`config.mk`:
```
export PLATFORM = ihp-sg13g2
export DESIGN_NAME = dh_verify_sequencer
export DESIGN_NICKNAME = d
export VERILOG_FILES = /design/src/rtl/dh_ctrl_pkg.sv /design/src/rtl/dh_step_timer.sv /design/src/rtl/dh_verify_sequencer.sv
export SDC_FILE = /design/constraint.sdc
export NUM_CORES = 1
export LEC_CHECK = 0
export BUFFER_PORTS_ARGS = -buffer_cell sg13g2_buf_2
export CORE_UTILIZATION = 43
export CTS_BUF_LIST = sg13g2_buf_16
export DETAILED_ROUTE_END_ITERATION = 8
export PLACE_DENSITY = 0.88
export SLEW_MARGIN = 10
export SYNTH_ARGS = -nofsm -noshare
export SYNTH_HDL_FRONTEND = slang
export SYNTH_SLANG_ARGS = --single-unit
```
`constraint.sdc`:
```
create_clock -name clk -period 1.1 [get_ports clk]
set_input_delay 0.22 -clock clk [delete_from_list [all_inputs] [get_ports clk]]
set_output_delay 0.22 -clock clk [all_outputs]
set_load 0.02 [all_outputs]
```
`src/rtl/dh_ctrl_pkg.sv`:
```
// Shared types and verdict constants for the DH acceptance sequencer.
// Each verdict is a 48-bit ASCII word with the first character in the MSBs.
package dh_ctrl_pkg;

    typedef enum logic [2:0] {
        IDLE  = 3'd0,
        CHECK = 3'd1,
        PASS  = 3'd2,
        FAIL  = 3'd3,
        TOUT  = 3'd4
    } state_t;

    localparam logic [47:0] MSG_ACCEPT = 48'h414343455054; // "ACCEPT"
    localparam logic [47:0] MSG_REJECT = 48'h52454A454354; // "REJECT"
    localparam logic [47:0] MSG_EXPIRE = 48'h455850495245; // "EXPIRE"

endpackage

```
`src/rtl/dh_step_timer.sv`:
```
// Per-step timeout counter. A clear loads TIMEOUT_CYC-1, and the counter then steps down to zero and stays there.
// expire is asserted while the count is zero. A zero TIMEOUT_CYC ties expire low.
module dh_step_timer #(
    parameter int TIMEOUT_CYC = 16
) (
    input  logic clk,
    input  logic rst,
    input  logic clear,
    input  logic enable,
    output logic expire
);

    localparam int TW = (TIMEOUT_CYC > 0) ? $clog2(TIMEOUT_CYC + 1) : 1;

    generate
        if (TIMEOUT_CYC == 0) begin : g_off
            logic unused_in;
            assign unused_in = ^{clk, rst, clear, enable};
            assign expire    = 1'b0;
        end else begin : g_on
            logic [TW-1:0] cnt;

            always_ff @(posedge clk or negedge rst) begin
                if (!rst)
                    cnt <= '0;
                else if (clear)
                    cnt <= TW'(TIMEOUT_CYC - 1);
                else if (enable && cnt != '0)
                    cnt <= cnt - TW'(1);
            end

            assign expire = (cnt == '0);
        end
    endgenerate

endmodule

```
`src/rtl/dh_verify_sequencer.sv`:
```
// Steps through NUM_CHECKS datapath verification results in order and latches a sticky ASCII verdict.
// All outputs are registered copies of the next-state decode, so no input reaches an output combinationally.
module dh_verify_sequencer
    import dh_ctrl_pkg::*;
#(
    parameter  int NUM_CHECKS  = 2,
    parameter  int TIMEOUT_CYC = 16,
    localparam int SEL_W       = ($clog2(NUM_CHECKS) > 0) ? $clog2(NUM_CHECKS) : 1
) (
    input  logic             clk,
    input  logic             rst,
    input  logic             start,
    input  logic             abort,
    input  logic             chk_vld,
    input  logic             chk_ok,
    output logic [SEL_W-1:0] chk_sel,
    output logic             busy,
    output logic             done,
    output logic             accept,
    output logic [47:0]      out
);

    localparam logic [SEL_W-1:0] LAST_SEL = SEL_W'(NUM_CHECKS - 1);

    state_t           state, state_n;
    logic [SEL_W-1:0] sel_n;
    logic [47:0]      out_n;
    logic             done_n;
    logic             tmr_clr, tmr_en, tmr_exp;

    dh_step_timer #(
        .TIMEOUT_CYC(TIMEOUT_CYC)
    ) u_timer (
        .clk   (clk),
        .rst   (rst),
        .clear (tmr_clr),
        .enable(tmr_en),
        .expire(tmr_exp)
    );

    always_comb begin
        state_n = state;
        sel_n   = chk_sel;
        out_n   = out;
        done_n  = 1'b0;
        tmr_clr = 1'b0;
        tmr_en  = 1'b0;
        unique case (state)
            IDLE: begin
                if (start && !abort) begin
                    state_n = CHECK;
                    sel_n   = '0;
                    out_n   = '0;
                    tmr_clr = 1'b1;
                end
            end
            CHECK: begin
                if (abort) begin
                    state_n = IDLE;
                    sel_n   = '0;
                    out_n   = '0;
                end else if (chk_vld && !chk_ok) begin
                    state_n = FAIL;
                    out_n   = MSG_REJECT;
                    done_n  = 1'b1;
                end else if (chk_vld && chk_sel == LAST_SEL) begin
                    state_n = PASS;
                    out_n   = MSG_ACCEPT;
                    done_n  = 1'b1;
                end else if (chk_vld) begin
                    sel_n   = chk_sel + SEL_W'(1);
                    tmr_clr = 1'b1;
                end else if (tmr_exp) begin
                    state_n = TOUT;
                    out_n   = MSG_EXPIRE;
                    done_n  = 1'b1;
                end else begin
                    tmr_en  = 1'b1;
                end
            end
            PASS, FAIL, TOUT: begin
                // chk_sel keeps the deciding step index until the verdict is cleared
                if (abort) begin
                    state_n = IDLE;
                    sel_n   = '0;
                    out_n   = '0;
                end else if (start) begin
                    state_n = CHECK;
                    sel_n   = '0;
                    out_n   = '0;
                    tmr_clr = 1'b1;
                end
            end
            default: begin
                state_n = IDLE;
                sel_n   = '0;
                out_n   = '0;
            end
        endcase
    end

    always_ff @(posedge clk or negedge rst) begin
        if (!rst) begin
            state   <= IDLE;
            chk_sel <= '0;
            out     <= '0;
            done    <= 1'b0;
            busy    <= 1'b0;
            accept  <= 1'b0;
        end else begin
            state   <= state_n;
            chk_sel <= sel_n;
            out     <= out_n;
            done    <= done_n;
            busy    <= (state_n == CHECK);
            accept  <= (state_n == PASS);
        end
    end

endmodule

```
[Yosys cells after proc, flatten, opt, wreduce, memory -nomap -nowiden]
Index checks and enable logic that the tools add are counted.
Storage, ports and cells
  register bits after elaboration: 60
  memories: 0
  RAM bits: 0
  logic and storage cells: 83
  bits in latches: 0
  ROM bits: 0
  input bits: 6
  output and inout port bits: 52
Cells by class
  reductions and logical operators: 13
  $mul: 0
  bitwise gates (word level): 0
  equality and inequality tests: 13
  add/sub/neg operators: 2
  mux-type cells: 48
  order comparisons: 0
  divide/modulo/power cells: 0
  shift operators: 0
Operators by type and width (number)
  $mux 48: 8
  $pmux 48 s3: 1
  $mux 1: 26
  $mux 3: 8
  $ne 3x3->1 const B: 4
  $mux 5: 2
  $ne 5x5->1 const B: 2
  $eq 3x2->1 const B: 3
  $pmux 3 s3: 1
  $eq 3x1->1 const B: 2
  $pmux 1 s3: 2
  $logic_not 5->1: 1
  $reduce_and 5->1: 1
  $reduce_bool 5->1: 1
  $sub 5x1->5 const B: 1
  $logic_and 1x1->1: 4
  $reduce_and 4->1: 1
  $eq 3x3->1 const B: 1
  $logic_not 3->1: 1
  $reduce_or 3->1: 1
  $logic_not 1->1: 2
  $ne 2x2->1 const B: 1
  $reduce_bool 2->1: 1
  $add 1x1->1 const B: 1

[Depth between registers and ports, before layout]
Gate-level depths: netlist of the first run.
  depth after elaboration: 10
  mapped depth: 6

[Hierarchy]
A second synthesis of the first run with hierarchy kept.
Unflattened totals
  cells, all modules: 137
  area, all modules: 1952.2 um^2
Modules (own cells, without submodules)
  dh_verify_sequencer: cells an instance 110, seq. area each 685.8 um^2, area each 1495.0 um^2, instances 1
  dh_step_timer: cells an instance 27, seq. area each 244.9 um^2, area each 457.2 um^2, instances 1

[Worst setup path after synthesis of the first run]
OpenSTA, ideal clock, no wires.
  path kind: register to register
  from: reg state[0]
  to: reg out[38]
  stages on the path, launching flop included: 6
  setup slack: 71 ps
  period minus slack after synthesis: 1029 ps
  required time: 982 ps
  arrival: 911 ps
  cell sequence: dfrbpq_1 inv_4 or4_1 nand2b_2 o21ai_1 a21o_1
Between the ends
  cells in the longest elaborated chain, start to end: 4
  elaborated cells on any way between the ends: 12
Ends and longest elaborated chain
  start: declaration: RTL line dh_verify_sequencer.sv:25  | state_t state, state_n;
  start signal: assignment: RTL line dh_verify_sequencer.sv:111  | state <= state_n;
  $eq 3x2->1 / $eq 3x3->1 (equally long branches): RTL line dh_verify_sequencer.sv:48  | unique case (state)
  $reduce_or 3->1: RTL line dh_verify_sequencer.sv:48
  $ne 3x3->1 (no line)
  $reduce_and 4->1 (no line)
  end signal: assignment: RTL line dh_verify_sequencer.sv:113  | out <= out_n;
  end: declaration: RTL line dh_verify_sequencer.sv:20  | output logic [47:0] out
Several ways; a longest one is shown, not always the timed one.
A chain may end at the register's enable or synchronous reset.

[Worst setup path after layout of the first run]
  from: reg state[0]
  to: reg u_timer.g_on.cnt[1]
Between the ends
  cells in the longest elaborated chain, start to end: 4
  elaborated cells on any way between the ends: 11
Ends and longest elaborated chain
  $eq 3x2->1, or another cell as far along: RTL line dh_verify_sequencer.sv:48
  $reduce_or 3->1 / $mux 1 (equally long branches): RTL line dh_verify_sequencer.sv:48
  $pmux 1 s3 / $logic_and 1x1->1 (equally long branches): RTL line dh_verify_sequencer.sv:48, dh_step_timer.sv:28
  $mux 5 / $reduce_bool 2->1 (equally long branches)
  end signal: assignment: RTL line dh_step_timer.sv:27  | cnt <= TW'(TIMEOUT_CYC - 1);
  end signal: assignment: RTL line dh_step_timer.sv:29  | cnt <= cnt - TW'(1);
  end: declaration: RTL line dh_step_timer.sv:21  | logic [TW-1:0] cnt;
Several ways; a longest one is shown, not always the timed one.

==> results of run 1 <==
## cells in the final DEF (no fill, tap or decap), drive strengths merged
master  netlist  routed
a21o          7       7
dfrbpq       19      19
mux2          2       2
nor3          6       6
and3          1       1
nor2          7       7
buf          43      67
nor4          4       4
tielo         1      20
a21oi         6       6
nand2         4       4
inv           7       8
nor2b         4       4
and2          2       2
or4           2       2
xnor2         1       1
or2           2       2
o21ai         5       5
a22oi         2       2
nand3         3       3
nand3b        2       2
nand2b        3       3
## sequential cells by signal, summed over array words and instances, names as in the netlist
| name | flops |
|---|---|
| busy | 1 |
| chk_sel | 1 |
| state | 3 |
| done | 1 |
| accept | 1 |
| u_timer.g_on.cnt | 5 |
| out | 7 |
## stage by stage
step,TNS [ns],setup WS (ns),power (mW)
floorplan,0,0.07110,1.181
global placement,0,0.02242,1.259
detailed placement,-0.2952,-0.05135,1.271
CTS,0,0.005940,2.157
global route,-0.02684,-0.005910,2.222
finish,0,0.04321,2.159
## routing by layer
metal,up-vias,global-route usage (%),wire (um)
Metal1,487,-,-
Metal2,417,15.27,1976
Metal3,38,8.697,2047
Metal4,3,0.3712,218
Metal5,-,0,16
## layout make-up
cell class / instances / area (um^2) / area share, %
clock buffers: 5 / 226.8 / 8.878
clock inverters: 1 / 5.443 / 0.2131
inverters: 7 / 43.55 / 1.705
multi-input cells: 63 / 667.7 / 26.14
flip-flops and latches: 19 / 934.4 / 36.58
tie cells: 20 / 145.2 / 5.682
repair buffers: 62 / 531.6 / 20.81
## kinds of logic (layout without fill, tap and decap cells)
| family | after synthesis | after routing | synth area share (%) |
|---|---|---|---|
| muxes | 2 | 2 | 1.847 |
| and+or+nand+nor | 40 | 40 | 20.41 |
| buffers and inverters | 50 | 75 | 18.56 |
| xor gates and xnor gates | 1 | 1 | 0.7387 |
| other | 1 | 20 | 0.3694 |
| DFF | 19 | 19 | 47.37 |
| AOI/OAI and AO/OA | 20 | 20 | 10.71 |
## cell usage after synthesis (all sizes together) (2+ instances only)
| cell type | count | area share (%) |
|---|---|---|
| a21o | 7 | 4.5 |
| a21oi | 6 | 2.8 |
| a22oi | 2 | 1.1 |
| and2 | 2 | 0.92 |
| buf | 43 | 16 |
| dfrbpq | 19 | 47 |
| inv | 7 | 2.2 |
| mux2 | 2 | 1.8 |
| nand2 | 4 | 1.5 |
| nand2b | 3 | 1.7 |
| nand3 | 3 | 1.4 |
| nand3b | 2 | 1.3 |
| nor2 | 7 | 2.6 |
| nor2b | 4 | 1.8 |
| nor3 | 6 | 2.8 |
| nor4 | 4 | 3.3 |
| o21ai | 5 | 2.3 |
| or2 | 2 | 0.92 |
| or4 | 2 | 1.6 |
## power by group through the flow
stage	combinational (mW)	clock (mW)	sequential, mW
2_1_floorplan	0.157	0	1.02
3_3_place_gp	0.250	0	1.01
3_5_place_dp	0.260	0	1.01
4_1_cts	0.263	0.889	1.01
5_1_grt	0.295	0.915	1.01
6_report	0.271	0.881	1.01
## final timing paths
path	startpoint	end	slack, ns	depth (start not counted)
max reg2reg	state[0]$_DFF_PN0_	u_timer.g_on.cnt[1]$_DFFE_PN0P_	0.04	7
min reg2reg	out[9]$_DFFE_PN0P_	out[9]$_DFFE_PN0P_	0.31	1
min	rst	state[0]$_DFF_PN0_	0.30	1
max	state[0]$_DFF_PN0_	u_timer.g_on.cnt[1]$_DFFE_PN0P_	0.04	7
max in group asynchronous	rst	u_timer.g_on.cnt[3]$_DFFE_PN0P_	0.51	2
min in group clk	out[9]$_DFFE_PN0P_	out[9]$_DFFE_PN0P_	0.31	1
## timing repair
item / 4_1_cts / 5_1_grt
setup buffers: 0 / 3
resized for setup: 0 / 3
endpoints found under the setup margin: 0 / 12
==> flow_summary.html, run 1 <==
<table>
<tr><th>Metric</th><th>Value</th></tr>
<tr><th colspan="2">Synth</th></tr>
<tr><td>Proportion of synthesized chip area in sequential cells</td><td>between 40% and 50%</td></tr>
<tr><td>Post-synthesis instance area</td><td>approximately 2000 um^2</td></tr>
<tr><td>Mean post-synth cell area</td><td>14.77 um^2</td></tr>
<tr><td>Synth Register Bits</td><td>19</td></tr>
<tr><td>Number of warning messages in the yosys log</td><td>1</td></tr>
<tr><td>Synthesized instance count</td><td>about 130</td></tr>
<tr><td>Main synth FF type</td><td>dfrbpq_1</td></tr>
<tr><td>Library cells used by synthesis</td><td>28</td></tr>
<tr><th colspan="2">Timing</th></tr>
<tr><td>Final setup fails</td><td>0</td></tr>
<tr><td>Worst slew margin relative to its limit</td><td>around 91%</td></tr>
<tr><td>Unrepaired setup endpoints after global routing</td><td>yes</td></tr>
<tr><td>Tmin final</td><td>approximately 1.1 ns</td></tr>
<tr><td>Hold Slack</td><td>approximately 0.3 ns</td></tr>
<tr><td>Pins over their fanout limit</td><td>0</td></tr>
<tr><td>Part of the cycle the worst path needs</td><td>around 96%</td></tr>
<tr><td>Final Slew Violations</td><td>0</td></tr>
<tr><td>FMAX</td><td>946.3 MHz</td></tr>
<tr><td>Hold Vio Cnt, Final</td><td>0</td></tr>
<tr><td>Maximum clock skew at final layout</td><td>about 0.0018 ns</td></tr>
<tr><td>Actual transition at the worst max-transition pin</td><td>~0.22 ns</td></tr>
<tr><th colspan="2">GRT</th></tr>
<tr><td>Total routing resource utilization after global routing</td><td>around 5.8%</td></tr>
<tr><td>Initial antenna violation count</td><td>0</td></tr>
<tr><td>Number of global-route vias before repair</td><td>roughly 930</td></tr>
<tr><td>Wire length of the first global-routing pass</td><td>6.544 mm</td></tr>
<tr><td>Total gr overflow</td><td>0</td></tr>
<tr><td>Largest net degree at the start of global routing</td><td>9</td></tr>
<tr><th colspan="2">Clock tree</th></tr>
<tr><td>Clock transition at the registers of the reported paths</td><td>approximately 0.020 ns</td></tr>
<tr><td>Number of H-tree levels</td><td>2</td></tr>
<tr><td>Root Driver</td><td>buf_16</td></tr>
<tr><td>TritonCTS clock tree</td><td>done</td></tr>
<tr><td>Maximum buffer depth of the clock tree</td><td>2</td></tr>
<tr><td>Later-pin clock latency in the skew report</td><td>~0.13 ns</td></tr>
<tr><td>Number of clock sinks</td><td>19</td></tr>
<tr><td>Cts bufs inserted</td><td>5</td></tr>
<tr><td>Hold-fix buffers at CTS</td><td>0</td></tr>
<tr><th colspan="2">Floorplan</th></tr>
<tr><td>Initial Util</td><td>a little under half</td></tr>
<tr><td>Taps Inserted</td><td>0</td></tr>
<tr><td>Total Die Area</td><td>approximately 11000 um^2</td></tr>
<tr><td>I/O pins</td><td>58</td></tr>
<tr><td>Height of the die</td><td>102.6 um</td></tr>
<tr><td>Row count</td><td>17</td></tr>
<tr><td>Core Box Area</td><td>~4300 um^2</td></tr>
<tr><td>X dimension of the die</td><td>102.6 um</td></tr>
<tr><th colspan="2">Critical path</th></tr>
<tr><td>Largest driver fanout on the critical path</td><td>8</td></tr>
<tr><td>Startpoint types</td><td>flop</td></tr>
<tr><td>Crit path max-delay cell type</td><td>or4_1</td></tr>
<tr><td>Worst endpoint required time</td><td>~1.1 ns</td></tr>
<tr><td>Endpoint kind of the worst setup timing path</td><td>flop</td></tr>
<tr><td>CP cell instances</td><td>inv_4, or4_1, buf_4, buf_1, nor4_2, xnor2_1, nand2_1</td></tr>
<tr><td>Slowest stage delay, CP</td><td>0.21 ns</td></tr>
<tr><td>Number of buffers and inverters on the critical path</td><td>3</td></tr>
<tr><td>Kind of critical path</td><td>reg -&gt; reg</td></tr>
<tr><td>Critical path data arrival time</td><td>approximately 1.1 ns</td></tr>
<tr><td>Cell class contributing the biggest share of worst-path delay</td><td>simple AND/OR/NAND/NOR gates</td></tr>
<tr><th colspan="2">Routing</th></tr>
<tr><td>Total number of vias</td><td>945</td></tr>
<tr><td>DRC violation total after the first TritonRoute iteration</td><td>90</td></tr>
<tr><td>Routed wire length per instance</td><td>approximately 24 um</td></tr>
<tr><td>Total DRC errors in the routed layout</td><td>0</td></tr>
<tr><td>Pre-Repair DR Iteration Count</td><td>6</td></tr>
<tr><td>Routed Antenna Nets</td><td>0</td></tr>
<tr><td>Number of vias per cell after detailed routing</td><td>~5.3</td></tr>
<tr><td>Detailed Route WL</td><td>approximately 4.3 mm</td></tr>
<tr><th colspan="2">Power</th></tr>
<tr><td>Logic gate share of total power</td><td>about 13%</td></tr>
<tr><td>Total power per unit cell area</td><td>~850 nW/um^2</td></tr>
<tr><td>Leakage power of the design</td><td>approximately 130 nW</td></tr>
<tr><td>Maximum VDD drop</td><td>about 5.3 mV</td></tr>
<tr><td>Switching Fraction</td><td>19.32%</td></tr>
<tr><td>Sequential fraction of design power</td><td>46.6%</td></tr>
<tr><td>Switching component of the power</td><td>about 420 uW</td></tr>
<tr><td>Internal</td><td>around 1.7 mW</td></tr>
<tr><td>Part of the power in the clock network</td><td>about two fifths</td></tr>
<tr><th colspan="2">Run</th></tr>
<tr><td>Max-cap violations</td><td>0</td></tr>
<tr><th colspan="2">Worst hold path</th></tr>
<tr><td>Hold WC Path Type</td><td>in -&gt; async</td></tr>
<tr><th colspan="2">Placed design</th></tr>
<tr><td>Routability Congestion</td><td>between 0.5 and 0.6</td></tr>
<tr><td>Inst Count DP</td><td>168</td></tr>
<tr><td>Placement Cell Area</td><td>2292 um^2</td></tr>
<tr><td>Post-detail-place hpwl</td><td>roughly 3.4 mm</td></tr>
<tr><td>Buffers added on ports</td><td>37</td></tr>
<tr><th colspan="2">Layout</th></tr>
<tr><td>Antenna diode count</td><td>0</td></tr>
<tr><td>Design Area, Final</td><td>~2600 um^2</td></tr>
<tr><td>Utilization after layout</td><td>between 50 and 60%</td></tr>
<tr><td>Fillers</td><td>approximately 210</td></tr>
<tr><td>Layout Cells excl Fill</td><td>between 150 and 200</td></tr>
<tr><td>Layout Nets</td><td>around 180</td></tr>
<tr><td>Share of cells above drive strength 1</td><td>29.38%</td></tr>
<tr><td>Synthesis-to-layout area growth</td><td>30.01%</td></tr>
<tr><th colspan="2">Outcome</th></tr>
<tr><td>Outcome</td><td>finished clean</td></tr>
</table>
Note: power is estimated with default switching activity, not from simulation.
==> run 2, diff against run 1 <==
--- a/config.mk
+++ b/config.mk
@@ -6,6 +6,7 @@
 export NUM_CORES = 1
 export LEC_CHECK = 0
 export BUFFER_PORTS_ARGS = -buffer_cell sg13g2_buf_2
+export CORE_MARGIN = 25
 export CORE_UTILIZATION = 43
 export CTS_BUF_LIST = sg13g2_buf_16
 export DETAILED_ROUTE_END_ITERATION = 8
==> run 2 against run 1 <==
Count of clock-buffer cells in the layout is the same. Power grew 0.74%. Sequential share of layout area shrank 0.63 points. Critical path type unchanged. Maximum frequency shrank 1.3%. Sequential power is essentially flat. Die area grew 31%. Largest power group unchanged. Combinational power grew 4%. Critical path depth shrank 1. Final cell count shrank 1.7%. Hold slack gained 0.0036 ns.
==> flow_summary.html, run 2 (same netlist as run 1, synthesis figures left out) <==
<table>
<tr><th>Metric</th><th>Value</th></tr>
<tr><th colspan="2">Timing</th></tr>
<tr><td>Final Slew Violations</td><td>0</td></tr>
<tr><td>Pins over their fanout limit</td><td>0</td></tr>
<tr><td>Tmin final</td><td>around 1.1 ns</td></tr>
<tr><td>Worst slew margin relative to its limit</td><td>between 90% and 100%</td></tr>
<tr><td>Final worst slack</td><td>0.02982 ns</td></tr>
<tr><td>Maximum clock skew at final layout</td><td>~0.0011 ns</td></tr>
<tr><td>Part of the cycle the worst path needs</td><td>between 90% and 100%</td></tr>
<tr><td>Unrepaired setup endpoints after global routing</td><td>yes</td></tr>
<tr><td>Hold Vio Cnt, Final</td><td>0</td></tr>
<tr><td>Actual transition at the worst max-transition pin</td><td>roughly 0.23 ns</td></tr>
<tr><td>FMAX</td><td>a little over 900 MHz</td></tr>
<tr><td>Final setup fails</td><td>0</td></tr>
<tr><th colspan="2">Layout</th></tr>
<tr><td>Synthesis-to-layout area growth</td><td>32.04%</td></tr>
<tr><td>Layout Cells excl Fill</td><td>between 150 and 200</td></tr>
<tr><td>Utilization after layout</td><td>between 60% and 70%</td></tr>
<tr><td>Fillers</td><td>between 200 and 250</td></tr>
<tr><td>Multi-input logic area</td><td>approximately 710 um^2</td></tr>
<tr><td>Sequential cell area</td><td>932.6 um^2</td></tr>
<tr><td>Commonest cells after routing, fill and taps aside</td><td>buf_2 (41), tielo (20), dfrbpq_1 (18)</td></tr>
<tr><td>Largest register FFs</td><td>7</td></tr>
<tr><td>Layout Nets</td><td>around 180</td></tr>
<tr><td>Share of cells above drive strength 1</td><td>around a third</td></tr>
<tr><td>Leading cell type in the layout, fill and taps excluded</td><td>buf_2</td></tr>
<tr><td>Reg with most FFs</td><td>out</td></tr>
<tr><td>Antenna diode count</td><td>0</td></tr>
<tr><td>Largest registers</td><td>out (7), u_timer.g_on.cnt (5), state (3)</td></tr>
<tr><th colspan="2">Power</th></tr>
<tr><td>Sequential fraction of design power</td><td>a little under half</td></tr>
<tr><td>Maximum VDD drop</td><td>between 5 and 6 mV</td></tr>
<tr><td>Leakage power of the design</td><td>approximately 130 nW</td></tr>
<tr><td>Switching Fraction</td><td>19.73%</td></tr>
<tr><td>Part of the power in the clock network</td><td>40.7%</td></tr>
<tr><td>Switching component of the power</td><td>429.2 uW</td></tr>
<tr><td>Total power per unit cell area</td><td>about 840 nW/um^2</td></tr>
<tr><td>Internal</td><td>1.746 mW</td></tr>
<tr><td>Logic gate share of total power</td><td>between 10% and 20%</td></tr>
<tr><th colspan="2">Outcome</th></tr>
<tr><td>Outcome</td><td>finished clean</td></tr>
<tr><th colspan="2">Critical path</th></tr>
<tr><td>Largest driver fanout on the critical path</td><td>6</td></tr>
<tr><td>Critical path data arrival time</td><td>roughly 1.1 ns</td></tr>
<tr><td>Endpoint kind of the worst setup timing path</td><td>flop</td></tr>
<tr><td>Kind of critical path</td><td>reg -&gt; reg</td></tr>
<tr><td>Worst endpoint required time</td><td>between 1 and 1.5 ns</td></tr>
<tr><td>Startpoint types</td><td>flop</td></tr>
<tr><td>Slack of the worst reg-to-reg path</td><td>0.03 ns</td></tr>
<tr><th colspan="2">Clock tree</th></tr>
<tr><td>Number of clock sinks</td><td>19</td></tr>
<tr><td>Maximum buffer depth of the clock tree</td><td>2</td></tr>
<tr><td>Root Driver</td><td>buf_16</td></tr>
<tr><td>Number of H-tree levels</td><td>2</td></tr>
<tr><td>Cts bufs inserted</td><td>5</td></tr>
<tr><td>Later-pin clock latency in the skew report</td><td>~0.13 ns</td></tr>
<tr><td>Hold-fix buffers at CTS</td><td>0</td></tr>
<tr><td>TritonCTS clock tree</td><td>done</td></tr>
<tr><td>Clock transition at the registers of the reported paths</td><td>roughly 0.02 ns</td></tr>
<tr><th colspan="2">Placed design</th></tr>
<tr><td>Inst Count DP</td><td>between 150 and 200</td></tr>
<tr><td>Buffers added on ports</td><td>37</td></tr>
<tr><td>Routability Congestion</td><td>roughly 0.6</td></tr>
<tr><td>Post-detail-place hpwl</td><td>approximately 3.8 mm</td></tr>
<tr><td>Setup Slack @ Placement</td><td>-0.1018 ns</td></tr>
<tr><th colspan="2">GRT</th></tr>
<tr><td>Total gr overflow</td><td>0</td></tr>
<tr><td>Largest net degree at the start of global routing</td><td>9</td></tr>
<tr><td>Total routing resource utilization after global routing</td><td>under 10%</td></tr>
<tr><td>Number of global-route vias before repair</td><td>943</td></tr>
<tr><td>Initial antenna violation count</td><td>0</td></tr>
<tr><td>Wire length of the first global-routing pass</td><td>around 6.8 mm</td></tr>
<tr><th colspan="2">Floorplan</th></tr>
<tr><td>Core Box Area</td><td>between 4000 and 5000 um^2</td></tr>
<tr><td>Initial Util</td><td>between 40% and 50%</td></tr>
<tr><td>I/O pins</td><td>58</td></tr>
<tr><td>Height of the die</td><td>117.6 um</td></tr>
<tr><td>Taps Inserted</td><td>0</td></tr>
<tr><td>X dimension of the die</td><td>around 120 um</td></tr>
<tr><td>Total Die Area</td><td>13830 um^2</td></tr>
<tr><td>Row count</td><td>17</td></tr>
<tr><th colspan="2">Routing</th></tr>
<tr><td>Detailed Route WL</td><td>slightly below 5 mm</td></tr>
<tr><td>DRC violation total after the first TritonRoute iteration</td><td>100</td></tr>
<tr><td>Total number of vias</td><td>944</td></tr>
<tr><td>Routed Antenna Nets</td><td>0</td></tr>
<tr><td>Routed wire length per instance</td><td>27.68 um</td></tr>
<tr><td>Pre-Repair DR Iteration Count</td><td>4</td></tr>
<tr><td>Total DRC errors in the routed layout</td><td>0</td></tr>
<tr><td>Number of vias per cell after detailed routing</td><td>around 5.4</td></tr>
<tr><th colspan="2">Worst hold path</th></tr>
<tr><td>Hold WC Path Type</td><td>in -&gt; async</td></tr>
<tr><th colspan="2">Run</th></tr>
<tr><td>Max-cap violations</td><td>0</td></tr>
</table>
run 2: final timing paths:
kind | startpoint | to | cells past startpoint
hold reg to reg | out[9]$_DFFE_PN0P_ | out[9]$_DFFE_PN0P_ | 1
setup reg to reg | state[0]$_DFF_PN0_ | out[32]$_DFFE_PN0P_ | 6
max in group asynchronous | rst | done$_DFF_PN0_ | 2
min in group clk | out[9]$_DFFE_PN0P_ | out[9]$_DFFE_PN0P_ | 1
hold / removal | rst | u_timer.g_on.cnt[2]$_DFFE_PN0P_ | 1
setup / recovery | state[0]$_DFF_PN0_ | out[32]$_DFFE_PN0P_ | 6
run 2: per-stage QoR:
step	setup TNS, ns	power (mW)	hold WS [ns]	area (um^2)
global placement	-0.04675	1.250	0.2988	2248
finish	0	2.175	0.3042	2595
detailed placement	-0.6571	1.261	0.3015	2248
CTS	0	2.160	0.2978	2489
floorplan	0	1.181	0.2908	2103
global route	-0.08434	2.251	0.3075	2595
run 2: repair_timing:
action,4_1_cts,5_1_grt
resized for setup,0,12
pin swaps,1,10
setup buffers,1,4
setup endpoints to repair,6,12
run 2: power groups by stage:
stage               clock network (mW)  logic (mW)  registers, mW
global placement                     0       0.242           1.01
floorplan                            0       0.157           1.02
finish                           0.886       0.282           1.01
detailed placement                   0       0.251           1.01
CTS                              0.900       0.256           1.00
global route                     0.934       0.305           1.01
run 2: layout make-up:
class	instances	share of cell area (%)
Clock buffer	5	8.741
Clock inverter	1	0.2098
Inverter	7	1.678
Multi-Input combinational cell	63	27.20
Sequential cell	19	35.94
Tie cell	20	5.594
Timing Repair Buffer	59	20.63
run 2: critical path, cell delays in order (launching register included):
cell      delay (ns)
dfrbpq_2        0.19
inv_4           0.03
or4_1           0.24
nand2b_2        0.13
o21ai_1         0.11
buf_2           0.14
a21o_1          0.12
run 2: routing by layer:
layer | vias to the layer above | GRT usage [%] | wire length, um
Metal1 | 483 | - | -
Metal2 | 438 | 10.67 | 2315
Metal3 | 23 | 8.153 | 2391
Metal4 | 0 | 0.03367 | 108
Metal5 | - | 0 | 0
==> run 3, diff against run 2 <==
--- a/config.mk
+++ b/config.mk
@@ -7,7 +7,7 @@
 export LEC_CHECK = 0
 export BUFFER_PORTS_ARGS = -buffer_cell sg13g2_buf_2
 export CORE_MARGIN = 25
-export CORE_UTILIZATION = 43
+export CORE_UTILIZATION = 45
 export CTS_BUF_LIST = sg13g2_buf_16
 export DETAILED_ROUTE_END_ITERATION = 8
 export PLACE_DENSITY = 0.88
==> constraint.sdc (replaced) <==
create_clock -name clk -period 1.3 [get_ports clk]
set_input_delay 0.26 -clock clk [delete_from_list [all_inputs] [get_ports clk]]
set_output_delay 0.26 -clock clk [all_outputs]
set_load 0.02 [all_outputs]
==> run 3 against run 2 <==
Largest cell class unchanged. Clock skew up 0.00053 ns. Combinational power fell by 27%. Largest power group unchanged. Utilization is 3.1 points lower. Die area shrank 2.6%.
==> flow_summary.html, run 3 (same netlist as run 1, synthesis figures left out) <==
<table>
<tr><th>Metric</th><th>Value</th></tr>
<tr><th colspan="2">Critical path</th></tr>
<tr><td>Launching element of the worst setup path</td><td>state[0]$_DFF_PN0_</td></tr>
<tr><td>Critical path data arrival time</td><td>1.16 ns</td></tr>
<tr><td>CP cell instances</td><td>inv_4, or4_1, buf_1, buf_1, nor4_2, xnor2_1, nand2_1</td></tr>
<tr><td>Most common cell on crit path</td><td>buf_1</td></tr>
<tr><td>Largest driver fanout on the critical path</td><td>8</td></tr>
<tr><td>Kind of critical path</td><td>reg -&gt; reg</td></tr>
<tr><td>Slack of the worst reg-to-reg path</td><td>0.14 ns</td></tr>
<tr><td>Startpoint of the worst-slack reg-to-reg timing path</td><td>state[0]$_DFF_PN0_</td></tr>
<tr><td>Slowest stage delay, CP</td><td>approximately 0.21 ns</td></tr>
<tr><td>Endpoint kind of the worst setup timing path</td><td>flop</td></tr>
<tr><td>Crit path max-delay cell type</td><td>dfrbpq_1</td></tr>
<tr><td>End of the worst register-to-register path</td><td>u_timer.g_on.cnt[1]$_DFFE_PN0P_</td></tr>
<tr><td>Startpoint types</td><td>flop</td></tr>
<tr><td>Number of cells on the worst reg-to-reg path</td><td>7</td></tr>
<tr><td>Worst endpoint required time</td><td>roughly 1.3 ns</td></tr>
<tr><th colspan="2">Power</th></tr>
<tr><td>Overall power after layout</td><td>1.807 mW</td></tr>
<tr><td>Total power per unit cell area</td><td>750.3 nW/um^2</td></tr>
<tr><td>Leakage power of the design</td><td>around 130 nW</td></tr>
<tr><td>Maximum VDD drop</td><td>around 4.1 mV</td></tr>
<tr><th colspan="2">Clock tree</th></tr>
<tr><td>Number of clock sinks</td><td>19</td></tr>
<tr><td>TritonCTS clock tree</td><td>done</td></tr>
<tr><td>Maximum buffer depth of the clock tree</td><td>2</td></tr>
<tr><td>Hold-fix buffers at CTS</td><td>0</td></tr>
<tr><td>Post-CTS repair timing setup buffer count</td><td>0</td></tr>
<tr><td>CTS-repair resized insts</td><td>0</td></tr>
<tr><td>Root Driver</td><td>buf_16</td></tr>
<tr><td>Cts bufs inserted</td><td>5</td></tr>
<tr><td>Later-pin clock latency in the skew report</td><td>between 0.1 and 0.15 ns</td></tr>
<tr><td>Number of H-tree levels</td><td>2</td></tr>
<tr><td>Clock transition at the registers of the reported paths</td><td>approximately 0.02 ns</td></tr>
<tr><th colspan="2">GRT</th></tr>
<tr><td>Largest net degree at the start of global routing</td><td>9</td></tr>
<tr><td>Initial antenna violation count</td><td>0</td></tr>
<tr><td>Wire length of the first global-routing pass</td><td>between 6 and 7 mm</td></tr>
<tr><td>Total gr overflow</td><td>0</td></tr>
<tr><td>Number of global-route vias before repair</td><td>roughly 900</td></tr>
<tr><td>Total routing resource utilization after global routing</td><td>~4.6%</td></tr>
<tr><th colspan="2">Floorplan</th></tr>
<tr><td>Height of the die</td><td>between 100 and 150 um</td></tr>
<tr><td>I/O pins</td><td>58</td></tr>
<tr><td>Total Die Area</td><td>about 13000 um^2</td></tr>
<tr><td>X dimension of the die</td><td>roughly 120 um</td></tr>
<tr><td>Core Box Area</td><td>about 4200 um^2</td></tr>
<tr><td>Taps Inserted</td><td>0</td></tr>
<tr><td>Row count</td><td>17</td></tr>
<tr><td>Initial Util</td><td>about 47%</td></tr>
<tr><th colspan="2">Routing</th></tr>
<tr><td>Metal2 wire length</td><td>roughly 1.9 mm</td></tr>
<tr><td>Routed wire length per instance</td><td>between 20 and 30 um</td></tr>
<tr><td>DRC violation total after the first TritonRoute iteration</td><td>77</td></tr>
<tr><td>Detailed Route WL</td><td>roughly 4.4 mm</td></tr>
<tr><td>Wire length on Metal4</td><td>178 um</td></tr>
<tr><td>Metal3 routed wirelength</td><td>2.257 mm</td></tr>
<tr><td>Routed Antenna Nets</td><td>0</td></tr>
<tr><td>Total DRC errors in the routed layout</td><td>0</td></tr>
<tr><td>Number of vias per cell after detailed routing</td><td>between 5 and 6</td></tr>
<tr><td>Pre-Repair DR Iteration Count</td><td>4</td></tr>
<tr><td>Total number of vias</td><td>between 900 and 1000</td></tr>
<tr><th colspan="2">Timing</th></tr>
<tr><td>FMAX</td><td>between 800 and 900 MHz</td></tr>
<tr><td>Worst slew margin relative to its limit</td><td>around 89%</td></tr>
<tr><td>Actual transition at the worst max-transition pin</td><td>~0.28 ns</td></tr>
<tr><td>Maximum clock skew at final layout</td><td>around 0.0017 ns</td></tr>
<tr><td>Pins over their fanout limit</td><td>0</td></tr>
<tr><td>Final setup fails</td><td>0</td></tr>
<tr><td>Unrepaired setup endpoints after global routing</td><td>no</td></tr>
<tr><td>Tmin final</td><td>around 1.2 ns</td></tr>
<tr><td>Part of the cycle the worst path needs</td><td>approximately 89%</td></tr>
<tr><td>Final worst slack</td><td>about 0.14 ns</td></tr>
<tr><td>Setup_tns</td><td>0 ns</td></tr>
<tr><td>Final Slew Violations</td><td>0</td></tr>
<tr><td>Hold Vio Cnt, Final</td><td>0</td></tr>
<tr><td>Hold Slack</td><td>0.3046 ns</td></tr>
<tr><th colspan="2">Worst hold path</th></tr>
<tr><td>Number of stages on the worst hold path</td><td>1</td></tr>
<tr><td>Hold WC Path Type</td><td>reg -&gt; reg</td></tr>
<tr><td>Worst hold path startpoint</td><td>out[9]$_DFFE_PN0P_</td></tr>
<tr><td>Terminating pin of the worst hold path</td><td>out[9]$_DFFE_PN0P_</td></tr>
<tr><th colspan="2">Layout</th></tr>
<tr><td>Leading cell type in the layout, fill and taps excluded</td><td>buf_2</td></tr>
<tr><td>Layout Nets</td><td>167</td></tr>
<tr><td>Layout Cells excl Fill</td><td>160</td></tr>
<tr><td>Multi-input logic area</td><td>~660 um^2</td></tr>
<tr><td>Synthesis-to-layout area growth</td><td>22.53%</td></tr>
<tr><td>Share of cells above drive strength 1</td><td>between 20% and 30%</td></tr>
<tr><td>Largest registers</td><td>out (7), u_timer.g_on.cnt (5), state (3)</td></tr>
<tr><td>Fillers</td><td>~220</td></tr>
<tr><td>Reg with most FFs</td><td>out</td></tr>
<tr><td>Sequential cell area</td><td>~930 um^2</td></tr>
<tr><td>Largest register FFs</td><td>7</td></tr>
<tr><td>Antenna diode count</td><td>0</td></tr>
<tr><td>Commonest cells after routing, fill and taps aside</td><td>buf_2 (37), tielo (20), dfrbpq_1 (19)</td></tr>
<tr><th colspan="2">Placed design</th></tr>
<tr><td>Buffers added on ports</td><td>37</td></tr>
<tr><td>Inst Count DP</td><td>between 150 and 200</td></tr>
<tr><td>Setup Slack @ Placement</td><td>roughly 0.047 ns</td></tr>
<tr><td>Routability Congestion</td><td>around 0.58</td></tr>
<tr><td>Post-detail-place hpwl</td><td>about 3.7 mm</td></tr>
<tr><th colspan="2">Outcome</th></tr>
<tr><td>Outcome</td><td>finished clean</td></tr>
<tr><th colspan="2">Run</th></tr>
<tr><td>Max-cap violations</td><td>0</td></tr>
</table>
-- run 3: changes by cell type in the layout (fill, tap and decap cells not counted), sizes merged --
cell	previous run	this run
buf	64	50
-- run 3: cell type report --
type	count	share of cell area [%]
flip-flops and latches	19	38.66
multi-input cells	63	27.51
repair buffers	45	16.35
clock buffers	5	9.420
tie cells	20	6.029
inverters	7	1.809
clock inverters	1	0.2261
-- run 3: power breakdown --
part | switching (mW) | internal [mW]
Combinational | 0.138 | 0.0678
Sequential | 0.0226 | 0.829
Clock | 0.189 | 0.561
-- run 3: worst max-delay path, delay by kind of cell (launching register included) --
family,cells,cell delay (ns)
AND/OR/NAND/NOR,3,0.40
flip-flops,1,0.21
XOR/XNOR,1,0.13
buffers and inverters,3,0.30
-- run 3: how the worst max path moves through the flow --
stage	to	slack [ns]
6_report	u_timer.g_on.cnt[1]$_DFFE_PN0P_	0.14
5_1_grt	u_timer.g_on.cnt[1]$_DFFE_PN0P_	0.06
4_1_cts	u_timer.g_on.cnt[1]$_DFFE_PN0P_	0.16
3_5_place_dp	u_timer.g_on.cnt[1]$_DFFE_PN0P_	0.05
3_3_place_gp	out[44]$_DFFE_PN0P_	0.09
2_1_floorplan	out[38]$_DFFE_PN0P_	0.24
-- run 3: routing by layer --
layer   global-route usage, %  share of wire (%)  up-vias
Metal5                      0                  0        -
Metal4                      0                4.1        0
Metal3                  7.722                 52       40
Metal2                  10.87                 44      411
Metal1                      -                  -      454
-- run 3: through the flow --
step	utilization, %	instance area, um^2
global route	57.40	2408
floorplan	-	2103
finish	57.40	2408
global placement	51.86	2175
detailed placement	51.86	2175
CTS	57.40	2408
